## config.mk

```make
export PLATFORM = ihp-sg13g2
export DESIGN_NAME = stim_vector_player_flat
export DESIGN_NICKNAME = d
export VERILOG_FILES = /design/src/rtl/stim_vector_player_pkg.sv /design/src/rtl/stim_vector_player_if.sv /design/src/rtl/stim_vector_player_mem.sv /design/src/rtl/stim_vector_player.sv /design/src/flat_wrapper.sv
export SDC_FILE = /design/constraint.sdc
export NUM_CORES = 1
export LEC_CHECK = 0
export BUFFER_PORTS_ARGS = -buffer_cell sg13g2_buf_2
export CAP_MARGIN = 20
export CORE_ASPECT_RATIO = 0.7
export CORE_MARGIN = 24
export CORE_UTILIZATION = 61
export CTS_BUF_LIST = sg13g2_buf_8
export CTS_CLUSTER_SIZE = 4
export DETAILED_ROUTE_END_ITERATION = 10
export PLACE_DENSITY_LB_ADDON = 0.08
export SLEW_MARGIN = 20
export SYNTH_ARGS = -nofsm -noshare
export SYNTH_HDL_FRONTEND = slang
export SYNTH_HIERARCHICAL = 1
export SYNTH_SLANG_ARGS = --single-unit
```

## constraint.sdc

```tcl
create_clock -name clk -period 1.9 [get_ports clk]
set_input_delay 0.38 -clock clk [delete_from_list [all_inputs] [get_ports clk]]
set_output_delay 0.38 -clock clk [all_outputs]
set_load 0.05 [all_outputs]
```

## src/rtl/stim_vector_player_pkg.sv

```systemverilog
// Shared types for the stimulus vector player: FSM state encoding and the
// two-bit {A,E} vector record driven into the DUT.
package stim_pkg;

    typedef enum logic [2:0] {
        IDLE,
        RST_HOLD,
        DRIVE,
        GAP,
        DONE
    } stim_state_t;

    typedef struct packed {
        logic A;
        logic E;
    } stim_vec_t;

endpackage

```

## src/rtl/stim_vector_player_if.sv

```systemverilog
// Control/table-load bus and DUT-drive outputs of the stimulus vector player.
// The master side loads the table and starts runs; the slave side is the player.
interface stim_vector_player_if #(
    parameter int NUM_VECTORS = 16
);
    import stim_pkg::*;

    localparam int IDX_W = $clog2(NUM_VECTORS);

    logic             wr_en;
    logic [IDX_W-1:0] wr_addr;
    stim_vec_t        wr_data;
    logic [IDX_W:0]   num_vec;
    logic             start;
    logic             abort;

    logic             dut_reset;
    logic             drv_A;
    logic             drv_E;
    logic             drv_valid;
    logic [IDX_W-1:0] vec_idx;
    logic             busy;
    logic             done;

    modport master (
        output wr_en, wr_addr, wr_data, num_vec, start, abort,
        input  dut_reset, drv_A, drv_E, drv_valid, vec_idx, busy, done
    );

    modport slave (
        input  wr_en, wr_addr, wr_data, num_vec, start, abort,
        output dut_reset, drv_A, drv_E, drv_valid, vec_idx, busy, done
    );

endinterface

```

## src/rtl/stim_vector_player_mem.sv

```systemverilog
// Vector table: one synchronous write port, one asynchronous read port.
module stim_vec_mem
    import stim_pkg::*;
#(
    parameter int DEPTH = 16,
    parameter int IDX_W = $clog2(DEPTH)
) (
    input  logic             clk,
    input  logic             we,
    input  logic [IDX_W-1:0] waddr,
    input  stim_vec_t        wdata,
    input  logic [IDX_W-1:0] raddr,
    output stim_vec_t        rdata
);

    stim_vec_t mem [DEPTH];

    // NOTE: storage has no reset; contents are undefined until written, which keeps it a plain RAM.
    always_ff @(posedge clk) begin
        if (we) mem[waddr] <= wdata;
    end

    assign rdata = mem[raddr];

endmodule

```

## src/rtl/stim_vector_player.sv

```systemverilog
// Sequences DUT reset, then replays the preloaded {A,E} table one vector per
// DRIVE cycle with optional idle gaps. Every output is registered.
module stim_vector_player
    import stim_pkg::*;
#(
    parameter int NUM_VECTORS  = 16,
    parameter int RESET_CYCLES = 4,
    parameter int GAP_CYCLES   = 1
) (
    input  logic                  clk,
    input  logic                  reset,
    stim_vector_player_if.slave   bus
);

    localparam int IDX_W   = $clog2(NUM_VECTORS);
    localparam int CNT_MAX = (RESET_CYCLES > GAP_CYCLES) ? RESET_CYCLES : GAP_CYCLES;
    localparam int CNT_W   = $clog2(CNT_MAX + 1);
    localparam logic [IDX_W:0]   NUM_MAX  = (IDX_W+1)'(NUM_VECTORS);
    localparam logic [CNT_W-1:0] RST_LAST = CNT_W'(RESET_CYCLES - 1);
    localparam logic [CNT_W-1:0] GAP_LAST = CNT_W'(GAP_CYCLES - 1);

    stim_state_t      state_q, state_d;
    logic [CNT_W-1:0] cnt_q, cnt_d;
    logic [IDX_W-1:0] idx_q, idx_d;
    logic [IDX_W:0]   n_q, n_d;
    logic             last_vec;
    stim_vec_t        rd_vec;

    logic             dut_reset_q, dut_reset_d;
    stim_vec_t        ae_q, ae_d;
    logic             valid_q, valid_d;
    logic [IDX_W-1:0] vidx_q, vidx_d;
    logic             busy_q, busy_d;
    logic             done_q, done_d;

    // Writes are gated by the registered busy, so a write issued with start still lands.
    stim_vec_mem #(.DEPTH(NUM_VECTORS), .IDX_W(IDX_W)) u_mem (
        .clk   (clk),
        .we    (bus.wr_en & ~busy_q),
        .waddr (bus.wr_addr),
        .wdata (bus.wr_data),
        .raddr (idx_d),
        .rdata (rd_vec)
    );

    assign last_vec = ({1'b0, idx_q} == (n_q - 1'b1));

    // NOTE: sequential state uses non-blocking assignments so every register samples pre-edge values.
    always_ff @(posedge clk or posedge reset) begin
        if (reset) begin
            state_q     <= IDLE;
            cnt_q       <= '0;
            idx_q       <= '0;
            n_q         <= '0;
            dut_reset_q <= 1'b1;
            ae_q        <= '0;
            valid_q     <= 1'b0;
            vidx_q      <= '0;
            busy_q      <= 1'b0;
            done_q      <= 1'b0;
        end else begin
            state_q     <= state_d;
            cnt_q       <= cnt_d;
            idx_q       <= idx_d;
            n_q         <= n_d;
            dut_reset_q <= dut_reset_d;
            ae_q        <= ae_d;
            valid_q     <= valid_d;
            vidx_q      <= vidx_d;
            busy_q      <= busy_d;
            done_q      <= done_d;
        end
    end

    // NOTE: every combinational output gets a default first so no path infers a latch.
    always_comb begin
        state_d = state_q;
        cnt_d   = cnt_q;
        idx_d   = idx_q;
        n_d     = n_q;
        if (bus.abort && state_q != IDLE) begin
            state_d = IDLE;
            cnt_d   = '0;
            idx_d   = '0;
        end else begin
            unique case (state_q)
                IDLE, DONE: begin
                    if (bus.start) begin
                        state_d = RST_HOLD;
                        cnt_d   = '0;
                        idx_d   = '0;
                        n_d     = (bus.num_vec > NUM_MAX) ? NUM_MAX : bus.num_vec;
                    end
                end
                RST_HOLD: begin
                    if (cnt_q == RST_LAST) begin
                        cnt_d   = '0;
                        idx_d   = '0;
                        state_d = (n_q == '0) ? DONE : DRIVE;
                    end else begin
                        cnt_d = cnt_q + 1'b1;
                    end
                end
                DRIVE: begin
                    if (last_vec) begin
                        state_d = DONE;
                    end else if (GAP_CYCLES > 0) begin
                        state_d = GAP;
                        cnt_d   = '0;
                    end else begin
                        idx_d = idx_q + 1'b1;
                    end
                end
                GAP: begin
                    if (cnt_q == GAP_LAST) begin
                        state_d = DRIVE;
                        cnt_d   = '0;
                        idx_d   = idx_q + 1'b1;
                    end else begin
                        cnt_d = cnt_q + 1'b1;
                    end
                end
                default: state_d = IDLE;
            endcase
        end
    end

    // Outputs follow the state being entered, so they line up with state_q after the edge.
    always_comb begin
        dut_reset_d = dut_reset_q;
        ae_d        = ae_q;
        valid_d     = 1'b0;
        vidx_d      = vidx_q;
        busy_d      = 1'b0;
        done_d      = 1'b0;
        unique case (state_d)
            IDLE: begin
                dut_reset_d = 1'b1;
                ae_d        = '0;
                vidx_d      = '0;
            end
            RST_HOLD: begin
                dut_reset_d = 1'b1;
                busy_d      = 1'b1;
            end
            DRIVE: begin
                dut_reset_d = 1'b0;
                valid_d     = 1'b1;
                ae_d        = rd_vec;
                vidx_d      = idx_d;
                busy_d      = 1'b1;
            end
            GAP: begin
                dut_reset_d = 1'b0;
                busy_d      = 1'b1;
            end
            DONE: begin
                dut_reset_d = 1'b0;
                done_d      = 1'b1;
            end
            default: dut_reset_d = 1'b1;
        endcase
    end

    assign bus.dut_reset = dut_reset_q;
    assign bus.drv_A     = ae_q.A;
    assign bus.drv_E     = ae_q.E;
    assign bus.drv_valid = valid_q;
    assign bus.vec_idx   = vidx_q;
    assign bus.busy      = busy_q;
    assign bus.done      = done_q;

endmodule

```

## src/flat_wrapper.sv

```systemverilog
// flat-port wrapper written by rule: the top's interface ports become plain ports
module stim_vector_player_flat import stim_pkg::*;
#(
    parameter int NUM_VECTORS  = 16,
    parameter int RESET_CYCLES = 4,
    parameter int GAP_CYCLES   = 1
)
  (clk, reset, bus_wr_en, bus_wr_addr, bus_wr_data, bus_num_vec, bus_start, bus_abort, bus_dut_reset, bus_drv_A, bus_drv_E, bus_drv_valid, bus_vec_idx, bus_busy, bus_done);
  stim_vector_player_if #(.NUM_VECTORS(NUM_VECTORS)) bus_i ();
  input  logic clk;
  input  logic reset;
  input wire logic [$bits(bus_i.wr_en)-1:0] bus_wr_en;
  input wire logic [$bits(bus_i.wr_addr)-1:0] bus_wr_addr;
  input wire logic [$bits(bus_i.wr_data)-1:0] bus_wr_data;
  input wire logic [$bits(bus_i.num_vec)-1:0] bus_num_vec;
  input wire logic [$bits(bus_i.start)-1:0] bus_start;
  input wire logic [$bits(bus_i.abort)-1:0] bus_abort;
  output wire logic [$bits(bus_i.dut_reset)-1:0] bus_dut_reset;
  output wire logic [$bits(bus_i.drv_A)-1:0] bus_drv_A;
  output wire logic [$bits(bus_i.drv_E)-1:0] bus_drv_E;
  output wire logic [$bits(bus_i.drv_valid)-1:0] bus_drv_valid;
  output wire logic [$bits(bus_i.vec_idx)-1:0] bus_vec_idx;
  output wire logic [$bits(bus_i.busy)-1:0] bus_busy;
  output wire logic [$bits(bus_i.done)-1:0] bus_done;
  assign bus_i.wr_en = bus_wr_en;
  assign bus_i.wr_addr = bus_wr_addr;
  assign bus_i.wr_data = bus_wr_data;
  assign bus_i.num_vec = bus_num_vec;
  assign bus_i.start = bus_start;
  assign bus_i.abort = bus_abort;
  assign bus_dut_reset = bus_i.dut_reset;
  assign bus_drv_A = bus_i.drv_A;
  assign bus_drv_E = bus_i.drv_E;
  assign bus_drv_valid = bus_i.drv_valid;
  assign bus_vec_idx = bus_i.vec_idx;
  assign bus_busy = bus_i.busy;
  assign bus_done = bus_i.done;
  stim_vector_player #(.NUM_VECTORS(NUM_VECTORS), .RESET_CYCLES(RESET_CYCLES), .GAP_CYCLES(GAP_CYCLES)) u_core (.clk(clk), .reset(reset), .bus(bus_i));
endmodule
```

# [Word level (Yosys, flattened, before mapping)]
# Memory sizes are Yosys's and may differ from the RTL's.
# Index checks and enable logic that the tools add are counted.
[totals] in_bits=16 reg_bits=25 mem_bits_rw=32 out_inout_bits=10 wordCells=71 memories=1
[classes] n_addsub=3 n_eq_ne=12 bitwise=3 n_reduce_logical=13 n_mux=27 magnitude_cmp=1
[memory_table] memory="u_core.u_mem.mem" words=16 width=2 read_ports=1 rd_ports_with_merged_regs=0 write_ports=1 line="stim_vector_player_mem.sv:16" text="stim_vec_t mem [DEPTH];"
[op_table] operator="$mux 3" n=11
[op_table] operator="$pmux 3 s4" n=2
[op_table] operator="$mux 4" n=4
[op_table] operator="$eq 3x2->1 const B" n=5
[op_table] operator="$pmux 4 s3" n=1
[op_table] operator="$logic_not 3->1" n=3
[op_table] operator="$pmux 4 s2" n=1
[op_table] operator="$eq 3x1->1 const B" n=2
[op_table] operator="$eq 3x3->1 const B" n=2
[op_table] operator="$mux 1" n=6
[op_table] operator="$reduce_and 3->1" n=2
[op_table] operator="$reduce_or 3->1" n=2
[op_table] operator="$eq 4x5->1" n=1
[op_table] operator="$gt 5x5->1 const B" n=1
[op_table] operator="$logic_not 5->1" n=1
[op_table] operator="$mux 5" n=1
[op_table] operator="$reduce_bool 5->1" n=1
[op_table] operator="$sub 5x1->5 const B" n=1
[op_table] operator="$add 4x1->4 const B" n=1
[op_table] operator="$pmux 2 s2" n=1
[op_table] operator="$add 3x1->3 const B" n=1
[op_table] operator="$ne 3x2->1 const B" n=1
[op_table] operator="$ne 3x3->1 const B" n=1
[op_table] operator="$reduce_bool 3->1" n=1
[op_table] operator="5 further kinds" n=6

# [Longest topological paths before layout]
# Gate-level depths: netlist of the first run.
[depth] depth_word=8 ltp_mapped=11

# [Hierarchy]
# The synthesis of the first run kept the hierarchy.
[modules_own_cells] mod="stim_vec_mem" instances=1 cells_per_inst=111 area_per_inst_um2=2863.0 seq_area_each_um2=1567.6
[modules_own_cells] mod="stim_vector_player" instances=1 cells_per_inst=181 area_per_inst_um2=2672.5 seq_area_each_um2=1175.7

# [Worst setup path before layout of the first run]
# No wires, ideal clock.
[synth_path] path_kind="reg-to-reg" start="register, netlist name u_core/bus.done" end="register u_core.ae_q, in the netlist u_core/bus.drv_A" setup_ns=0.119 t_arrival_ns=1.521 path_slack_ns=0.260 stages_incl_launch_ff=11 path_cell_list="dfrbpq_1 nand2b_1 nor3_1 a22oi_1 o21ai_1 and2_1 buf_4 mux4_1 nand3_1 nand3_1 a21o_1"
[synth_lines] element="end signal, assigned" line="stim_vector_player.sv:56" text="ae_q <= '0;"
[synth_lines] element="end signal, assigned" line="stim_vector_player.sv:67" text="ae_q <= ae_d;"
[synth_lines] element="end, declared" line="stim_vector_player.sv:30" text="stim_vec_t ae_q, ae_d;"

==> flow_summary_export.csv, run 1 <==
group,metric,value,unit
worst_setup_path,crit_required,1960,ps
placement,place.gp.congestion,0.498,
final_layout,syn2layout_area_growth,13.2,%
worst_setup_path,slowest_delay,280,ps
global_route,grt_usage,0.0694,
worst_setup_path,critPathSlowestCell,"mux4_1",
cts,path_clk_slew,30,ps
cts,post_cts.repair.setup_buffers,0,
placement,dp.final_hpwl,7970,um
worst_setup_path,critPathArrivalTime,1860,ps
logic_synthesis,seq_area_frac_synth,0.496,
power_and_ir_drop,p_leak,0.184,uW
logic_synthesis,synth-warning-count,5,
power_and_ir_drop,power_density,627,nW/um2
sta,min_period_over_period,0.948,
placement,port_buffers,25,
logic_synthesis,ys.flop_type,"dfrbpq_1",
global_route,grt_pass1_vias,2564,
cts,clock_sinks,56,
logic_synthesis,synth_top_area_frac,0.496,
cts,htree_num_levels,3,
logic_synthesis,synth_top_area_cell,"dfrbpq_1",
sta,final_hold_viol_count,0,
drt,wl_per_cell,27.2,um
logic_synthesis,synth.distinct_cells,36,
logic_synthesis,yosys-top-cells-area,"dfrbpq_1 50%, mux2_1 9.5%, mux4_1 5.5%, o21ai_1 3.8%, nor2_1 3.0%",
drt,ant_nets,0,
global_route,antenna_found_initial,0,
worst_setup_path,endpoint_kind,"register",
sta,timing.fmax,0.555,GHz
drt,dr_total_vias,2357,
sta,period_minus_slack,1800,ps
final_layout,n_antenna_cell,0,
die,tapCellCount,0,
die,die_w,162,um
cts,cts_root_buffer,"buf_8",
drt,metal3_length,5320,um
final_layout,num-fill-cells,371,
sta,worst_pin_slew,513,ps
die,rows,20,
final_layout,fin_nets,390,
sta,rsz0062_at_grt,"yes",
logic_synthesis,synth_common_cells,"56 x dfrbpq_1, 29 x mux2_1, 23 x nor2_1, 23 x o21ai_1, 21 x nand2_1",
worst_setup_path,crit_path_max_fanout,7,
logic_synthesis,synth_cells,292,
logic_synthesis,synth.avg_cell_area,19.0,um2
die,fp.dieArea,20700,um2
drt,via_per_inst,6.34,
global_route,gr-total-overflow,0,
drt,route.detailed.drc,0,
drt,drt-metal2-wl,4670,um
drt,drt_iter0_markers,146,
sta,drv_fanout,0,
cts,cts_tree,"built",
final_layout,fin_cells,372,
min_path,min_from,"u_core/u_mem/mem[1][0]",
worst_setup_path,r2r-start,"u_core/state_q[0]",
power_and_ir_drop,vdd_drop_max,7.39,mV
drt,totalWireLength,10100,um
worst_setup_path,setup.worst_path.start,"u_core/state_q[0]",
drt,route.metal4.wl,120,um
final_layout,multi_input_area,2640,um2
global_route,grt_max_degree,9,
logic_synthesis,ys_seq_elements,56,
sta,drv_slew,0,
die,ios,26,
cts,clock_path_buffers,2,
worst_setup_path,worstSetupStartpointType,"register",
worst_setup_path,path_class,"reg -> reg",
sta,hold_slack,324,ps
placement,dpl.cell_count,363,
drt,firstDrtPassIters,4,
global_route,grt_pass1_wl,16300,um
run,cap_violations,0,
die,core_area,8600,um2
sta,skew,1.99,ps
final_layout,final_layout_size_suffix_gt1_frac,0.140,
worst_setup_path,path_cells,"nor2b_2 -> and4_1 -> xnor2_1 -> nor3_1 -> and2_2 -> mux4_1 -> a22oi_1 -> nand3_1 -> a21o_1",
sta,maxSlewHeadroom,0.795,
cts,insertion_delay,180,ps
logic_synthesis,syn-cell-area,5540,um2
logic_synthesis,yosysMostFrequentCell,"dfrbpq_1",
final_layout,seq_area,2740,um2
cts,numCtsBuffers,9,
die,die_h,128,um
die,initial_utilization,0.644,
sta,setup_viol,0,
min_path,min-delay-path-class,"reg -> reg",
outcome,outcome,"completed",
==> layout make-up <==
class                   instances  share of cell area
flip-flops and latches         56               0.438
multi-input cells             219               0.422
repair buffers                 47              0.0619
tie cells                      32              0.0370
clock buffers                   9              0.0339
inverters                       9             0.00781
==> metrics by stage <==
step | setup WS, ps | total power, uW | area, um2 | util | TNS [ps]
after floorplan | 260 | 3010 | 5760 | - | 0
after global placement | 133 | 3270 | 6050 | 0.704 | 0
after detailed placement | 20.8 | 3300 | 6050 | 0.704 | 0
after CTS | 10.3 | 3910 | 6270 | 0.728 | 0
after global routing | -28.3 | 4120 | 6270 | 0.729 | -28.3
final | 98.8 | 3930 | 6270 | 0.729 | 0
==> cells by family after synthesis <==
logic type / count (synthesis) / share of synthesized area
other: 1 / 0.00131
DFF: 56 / 0.496
AOI/OAI and AO/OA: 58 / 0.108
and+or+nand+nor: 116 / 0.193
xor gates and xnor gates: 4 / 0.0105
buffers and inverters: 16 / 0.0262
muxes: 41 / 0.165
==> where the power goes <==
part           switching (uW)  internal, uW  total (uW)
sequential                204          2130        2340
combinational             525           454         978
clock                     269           349         618
==> final timing paths <==
path                                     endpoint  slack [ps]  depth (start not counted)
min reg2reg                u_core/u_mem/mem[1][0]         320                          1
min                        u_core/u_mem/mem[1][0]         320                          1
max reg2reg                      u_core/bus.drv_E         100                          9
max                              u_core/bus.drv_E         100                          9
max in group asynchronous         u_core/cnt_q[2]         950                          4
min in group asynchronous           u_core/n_q[1]         540                          2
==> metal layers <==
layer	global-route usage	part of all wire	vias to the layer above
Metal1	-	-	1224
Metal2	0.149	0.46	1094
Metal3	0.130	0.53	39
Metal4	0	0.012	0
Metal5	0	0	-
==> cells in the final DEF (no fill, tap or decap), types with 6 or more instances in the layout <==
cell / count
a21o_1: 10
a21oi_1: 14
a22oi_1: 6
and2_1: 6
buf_1: 21
buf_2: 26
buf_8: 9
dfrbpq_1: 56
inv_1: 9
mux2_1: 29
mux4_1: 8
nand2_1: 21
nand2b_1: 14
nand3_1: 8
nor2_1: 23
nor2b_1: 10
nor3_1: 7
o21ai_1: 23
tiehi: 32
==> what timing repair did <==
item                       CTS  global route
hold buffers                 0             0
resized for setup            0             2
setup endpoints to repair    0             2
==> flip-flops by register name, summed over array words and instances (netlist names) <==
register / cells
u_core/bus.drv_E: 1
u_core/bus.done: 1
u_core/n_q: 5
u_core/idx_q: 4
u_core/bus.dut_reset: 1
u_core/bus.drv_A: 1
u_core/bus.vec_idx: 4
u_core/bus.busy: 1
u_core/state_q: 2
u_core/cnt_q: 3
u_core/u_mem/mem: 32
u_core/bus.drv_valid: 1
==> critical path: cells and delay by family (launching register included) <==
family	cells	cell delay, ps
mux	1	280
compound gates	2	210
flops	1	230
simple gates	5	890
xor+xnor	1	70
No activity file was read; power rests on OpenSTA's default activity.
==> run 2, diff against run 1 <==
Settings changed: BUFFER_PORTS_ARGS -buffer_cell sg13g2_buf_2 to unset, CORE_UTILIZATION 61 to 64, DONT_BUFFER_PORTS set to 1.
==> flow_summary_export.csv, run 2 (synthesized netlist as in run 1, its figures left out) <==
group,metric,value,unit
cts,numCtsBuffers,9,
die,die_w,159,um
die,die_h,126,um
cts,path_clk_slew,30,ps
worst_setup_path,endpoint_kind,"register",
placement,dpl.cell_count,333,
worst_setup_path,crit_path_max_fanout,7,
run,cap_violations,0,
final_layout,largest_reg_flops,32,
die,tapCellCount,0,
drt,drt_iter0_markers,179,
final_layout,fin_nets,364,
global_route,grt_max_degree,17,
sta,skew,2.58,ps
min_path,min_from,"bus_num_vec[1]",
final_layout,seq_area,2740,um2
die,core_area,7960,um2
cts,cts_tree,"built",
final_layout,fin_area,6050,um2
sta,timing.fmax,0.569,GHz
placement,port_buffers,0,
sta,min_period_over_period,0.924,
worst_setup_path,path_class,"reg -> reg",
die,fp.dieArea,20000,um2
global_route,grt_pass1_vias,2380,
sta,rsz0062_at_grt,"no",
final_layout,final_layout_size_suffix_gt1_frac,0.0751,
final_layout,largest_register,"u_core/u_mem/mem",
worst_setup_path,worstSetupStartpointType,"register",
placement,place_area,5790,um2
global_route,gr-total-overflow,0,
drt,dr_total_vias,2254,
sta,maxSlewHeadroom,0.802,
final_layout,reg_top3,"u_core/u_mem/mem: 32 flops, u_core/n_q: 5 flops",
power_and_ir_drop,vdd_drop_max,5.77,mV
cts,insertion_delay,180,ps
cts,clock_sinks,56,
global_route,antenna_found_initial,0,
sta,setup-tns-final,0,ps
drt,route.metal4.wl,107,um
sta,drv_fanout,0,
min_path,min-delay-path-class,"in -> reg",
final_layout,fin_util,0.759,
final_layout,syn2layout_area_growth,9.24,%
die,ios,26,
worst_setup_path,crit_required,1970,ps
drt,route.detailed.drc,0,
drt,ant_nets,0,
die,initial_utilization,0.695,
cts,hold_buffers,0,
outcome,outcome,"completed",
cts,cts_root_buffer,"buf_8",
drt,firstDrtPassIters,4,
worst_setup_path,path_cells,"nor2b_2 -> and4_1 -> xnor2_1 -> nor3_1 -> and2_2 -> mux4_1 -> a22oi_1 -> nand3_1 -> a21o_1",
worst_setup_path,critPathArrivalTime,1820,ps
drt,wl_per_cell,27.7,um
sta,final_hold_viol_count,0,
worst_setup_path,critPathSlowestCell,"mux4_1",
final_layout,num-fill-cells,321,
power_and_ir_drop,power_density,643,nW/um2
cts,htree_num_levels,3,
die,rows,19,
drt,metal3_length,5110,um
power_and_ir_drop,p_leak,0.157,uW
sta,worst_pin_slew,496,ps
sta,drv_slew,0,
drt,totalWireLength,9580,um
final_layout,final_common_cell,"dfrbpq_1",
final_layout,final_cell_mix,"56 x dfrbpq_1, 32 x tiehi, 29 x mux2_1",
cts,clock_path_buffers,2,
worst_setup_path,slowest_delay,270,ps
placement,dp.final_hpwl,7430,um
global_route,grt_pass1_wl,15100,um
sta,period_minus_slack,1760,ps
final_layout,n_antenna_cell,0,
worst_setup_path,r2r-start,"u_core/state_q[0]",
placement,place.gp.congestion,0.502,
final_layout,multi_input_area,2640,um2
final_layout,fin_cells,346,
global_route,grt_usage,0.0671,
drt,drt-metal2-wl,4350,um
worst_setup_path,setup.worst_path.start,"u_core/state_q[0]",
sta,setup_viol,0,
drt,via_per_inst,6.51,
-- run 2: final timing paths --
kind / end / slack (ps) / cells after the start
hold reg to reg: u_core/u_mem/mem[15][1] / 320 / 1
setup / recovery: u_core/bus.drv_A / 140 / 9
setup reg to reg: u_core/bus.drv_A / 140 / 9
hold / removal: u_core/n_q[1] / 310 / 2
max in group asynchronous: u_core/bus.vec_idx[2] / 1150 / 2
min in group asynchronous: u_core/bus.drv_E / 450 / 1
-- run 2: worst max-delay path: cells and delay by family (launching register included) --
kind	cells	cell delay (ps)
muxes	1	270
and+or+nand+nor	5	880
xor gates and xnor gates	1	70
AOI/OAI and AO/OA	2	200
DFF	1	220
-- run 2: power breakdown --
part	switching (uW)	internal, uW
Sequential	229	2130
Combinational	467	443
Clock	270	348
Total	967	2920
-- run 2: cell type report --
class | count | area share
flip-flops and latches | 56 | 0.454
multi-input cells | 219 | 0.437
tie cells | 32 | 0.0384
clock buffers | 9 | 0.0351
repair buffers | 21 | 0.0279
inverters | 9 | 0.00810
-- run 2: layer usage --
metal / vias to the layer above / global-route usage / share of wire
Metal1: 1176 / - / -
Metal2: 1041 / 0.143 / 0.45
Metal3: 35 / 0.127 / 0.53
Metal4: 2 / 0 / 0.011
Metal5: - / 0 / 0.00073
-- run 2: per-stage QoR --
step           setup slack [ps]  total power [uW]  hold slack, ps
5_1_grt                    6.83              4070             302
3_3_place_gp                106              3230             310
4_1_cts                    5.57              3870             307
2_1_floorplan               260              3010             290
6_report                    144              3890             314
3_5_place_dp               7.05              3250             311
-- run 2: repair_timing --
item,CTS,global route
endpoints found under the setup margin,0,2
setup buffers,0,4
gates resized for setup,0,1
==> run 3, diff against run 2 <==
Settings changed: CORE_UTILIZATION 64 to 55.
==> flow_summary_export.csv, run 3 (synthesized netlist as in run 1, its figures left out) <==
group,metric,value,unit
outcome,outcome,"completed",
final_layout,reg_top3,"u_core/u_mem/mem: 32 flops, u_core/n_q: 5 flops",
worst_setup_path,critPathArrivalTime,1840,ps
sta,maxSlewHeadroom,0.798,
power_and_ir_drop,power_density,642,nW/um2
die,rows,21,
placement,port_buffers,0,
global_route,antenna_found_initial,0,
die,die_h,132,um
global_route,grt_pass1_wl,15400,um
die,core_area,9490,um2
run,cap_violations,0,
sta,rsz0062_at_grt,"no",
drt,totalWireLength,9390,um
final_layout,fin_cells,344,
final_layout,largest_register,"u_core/u_mem/mem",
cts,hold_buffers,0,
final_layout,n_antenna_cell,0,
cts,htree_num_levels,3,
global_route,grt_pass1_vias,2477,
worst_setup_path,path_class,"reg -> reg",
cts,clock_path_buffers,2,
final_layout,fin_util,0.635,
min_path,min-delay-path-class,"in -> reg",
final_layout,fin_area,6020,um2
global_route,gr-total-overflow,0,
sta,setup-tns-final,0,ps
sta,skew,3.26,ps
sta,min_period_over_period,0.938,
drt,ant_nets,0,
worst_setup_path,endpoint_kind,"register",
min_path,min_to,"u_core/n_q[1]",
drt,dr_total_vias,2227,
cts,clock_sinks,56,
worst_setup_path,r2r-end,"u_core/bus.drv_E",
sta,drv_fanout,0,
cts,numCtsBuffers,9,
worst_setup_path,crit_required,1960,ps
global_route,grt_max_degree,17,
power_and_ir_drop,vdd_drop_max,7.44,mV
final_layout,syn2layout_area_growth,8.78,%
final_layout,largest_reg_flops,32,
final_layout,final_cell_mix,"56 x dfrbpq_1, 32 x tiehi, 29 x mux2_1",
global_route,grt_usage,0.0605,
power_and_ir_drop,p_leak,0.245,uW
cts,cts_tree,"built",
min_path,min_from,"bus_num_vec[1]",
drt,firstDrtPassIters,4,
min_path,whs_path_depth,2,
die,ios,26,
cts,cts_resized,0,
sta,drv_slew,0,
drt,drt_iter0_markers,128,
sta,setup_viol,0,
cts,post_cts.repair.setup_buffers,0,
drt,wl_per_cell,27.3,um
final_layout,num-fill-cells,483,
cts,insertion_delay,180,ps
die,fp.dieArea,22200,um2
final_layout,final_layout_size_suffix_gt1_frac,0.0727,
sta,timing.fmax,0.561,GHz
placement,place_area,5810,um2
die,tapCellCount,0,
worst_setup_path,r2r_setup_slack,120,ps
worst_setup_path,worstSetupStartpointType,"register",
sta,final_hold_viol_count,0,
worst_setup_path,reg2reg_depth,10,
power_and_ir_drop,power,3870,uW
placement,dpl.cell_count,335,
worst_setup_path,crit_path_max_fanout,8,
sta,worst_pin_slew,506,ps
worst_setup_path,r2r-start,"u_core/state_q[0]",
final_layout,fin_nets,362,
sta,period_minus_slack,1780,ps
drt,via_per_inst,6.47,
cts,path_clk_slew,30,ps
placement,dp.final_hpwl,7550,um
cts,cts_root_buffer,"buf_8",
placement,place.gp.congestion,0.495,
die,die_w,168,um
drt,route.detailed.drc,0,
final_layout,final_common_cell,"dfrbpq_1",
die,initial_utilization,0.583,
## run 3: power breakdown
part           internal (uW)  switching, uW  total, uW
combinational            438            478        916
clock                    348            260        608
sequential              2130            209       2340
total                   2920            947       3870
## run 3: worst max-delay path, stage by stage (launching register included)
cell and delay, ps:
dfrbpq_1 230, nor2b_2 200, and4_1 200, xnor2_1 70, nor3_1 140, and2_1 130, buf_4 150, mux4_1 250
a22oi_1 90, nand3_1 90, a21o_1 110
## run 3: worst max-delay path by stage
stage / from / to / slack, ps / cells after the start
2_1_floorplan: u_core/bus.done / u_core/bus.drv_A / 260 / 10
3_3_place_gp: u_core/state_q[0] / u_core/bus.drv_A / 230 / 10
3_5_place_dp: u_core/state_q[0] / u_core/bus.drv_E / 150 / 10
4_1_cts: u_core/state_q[0] / u_core/bus.drv_E / 140 / 10
5_1_grt: u_core/state_q[0] / u_core/bus.drv_A / 5 / 10
6_report: u_core/state_q[0] / u_core/bus.drv_E / 120 / 10
## run 3: stage by stage
stage / worst slack, ps / hold slack [ps]
floorplan: 260 / 290
global placement: 229 / 313
detailed placement: 147 / 311
CTS: 137 / 304
global route: 5.45 / 306
finish: 117 / 314
## run 3: final cells by class
class                   instances  area [um2]  area share
flip-flops and latches         56        2740       0.456
multi-input cells             219        2640       0.438
tie cells                      32         232      0.0386
clock buffers                   9         212      0.0353
repair buffers                 19         145      0.0241
inverters                       9        49.0     0.00813
## run 3: routing by layer
metal	part of all wire	GRT usage	routed length, um	vias up
Metal4	0.0090	0	85	0
Metal5	0	0	0	-
Metal1	-	-	-	1168
Metal2	0.44	0.120	4110	1032
Metal3	0.55	0.121	5200	27
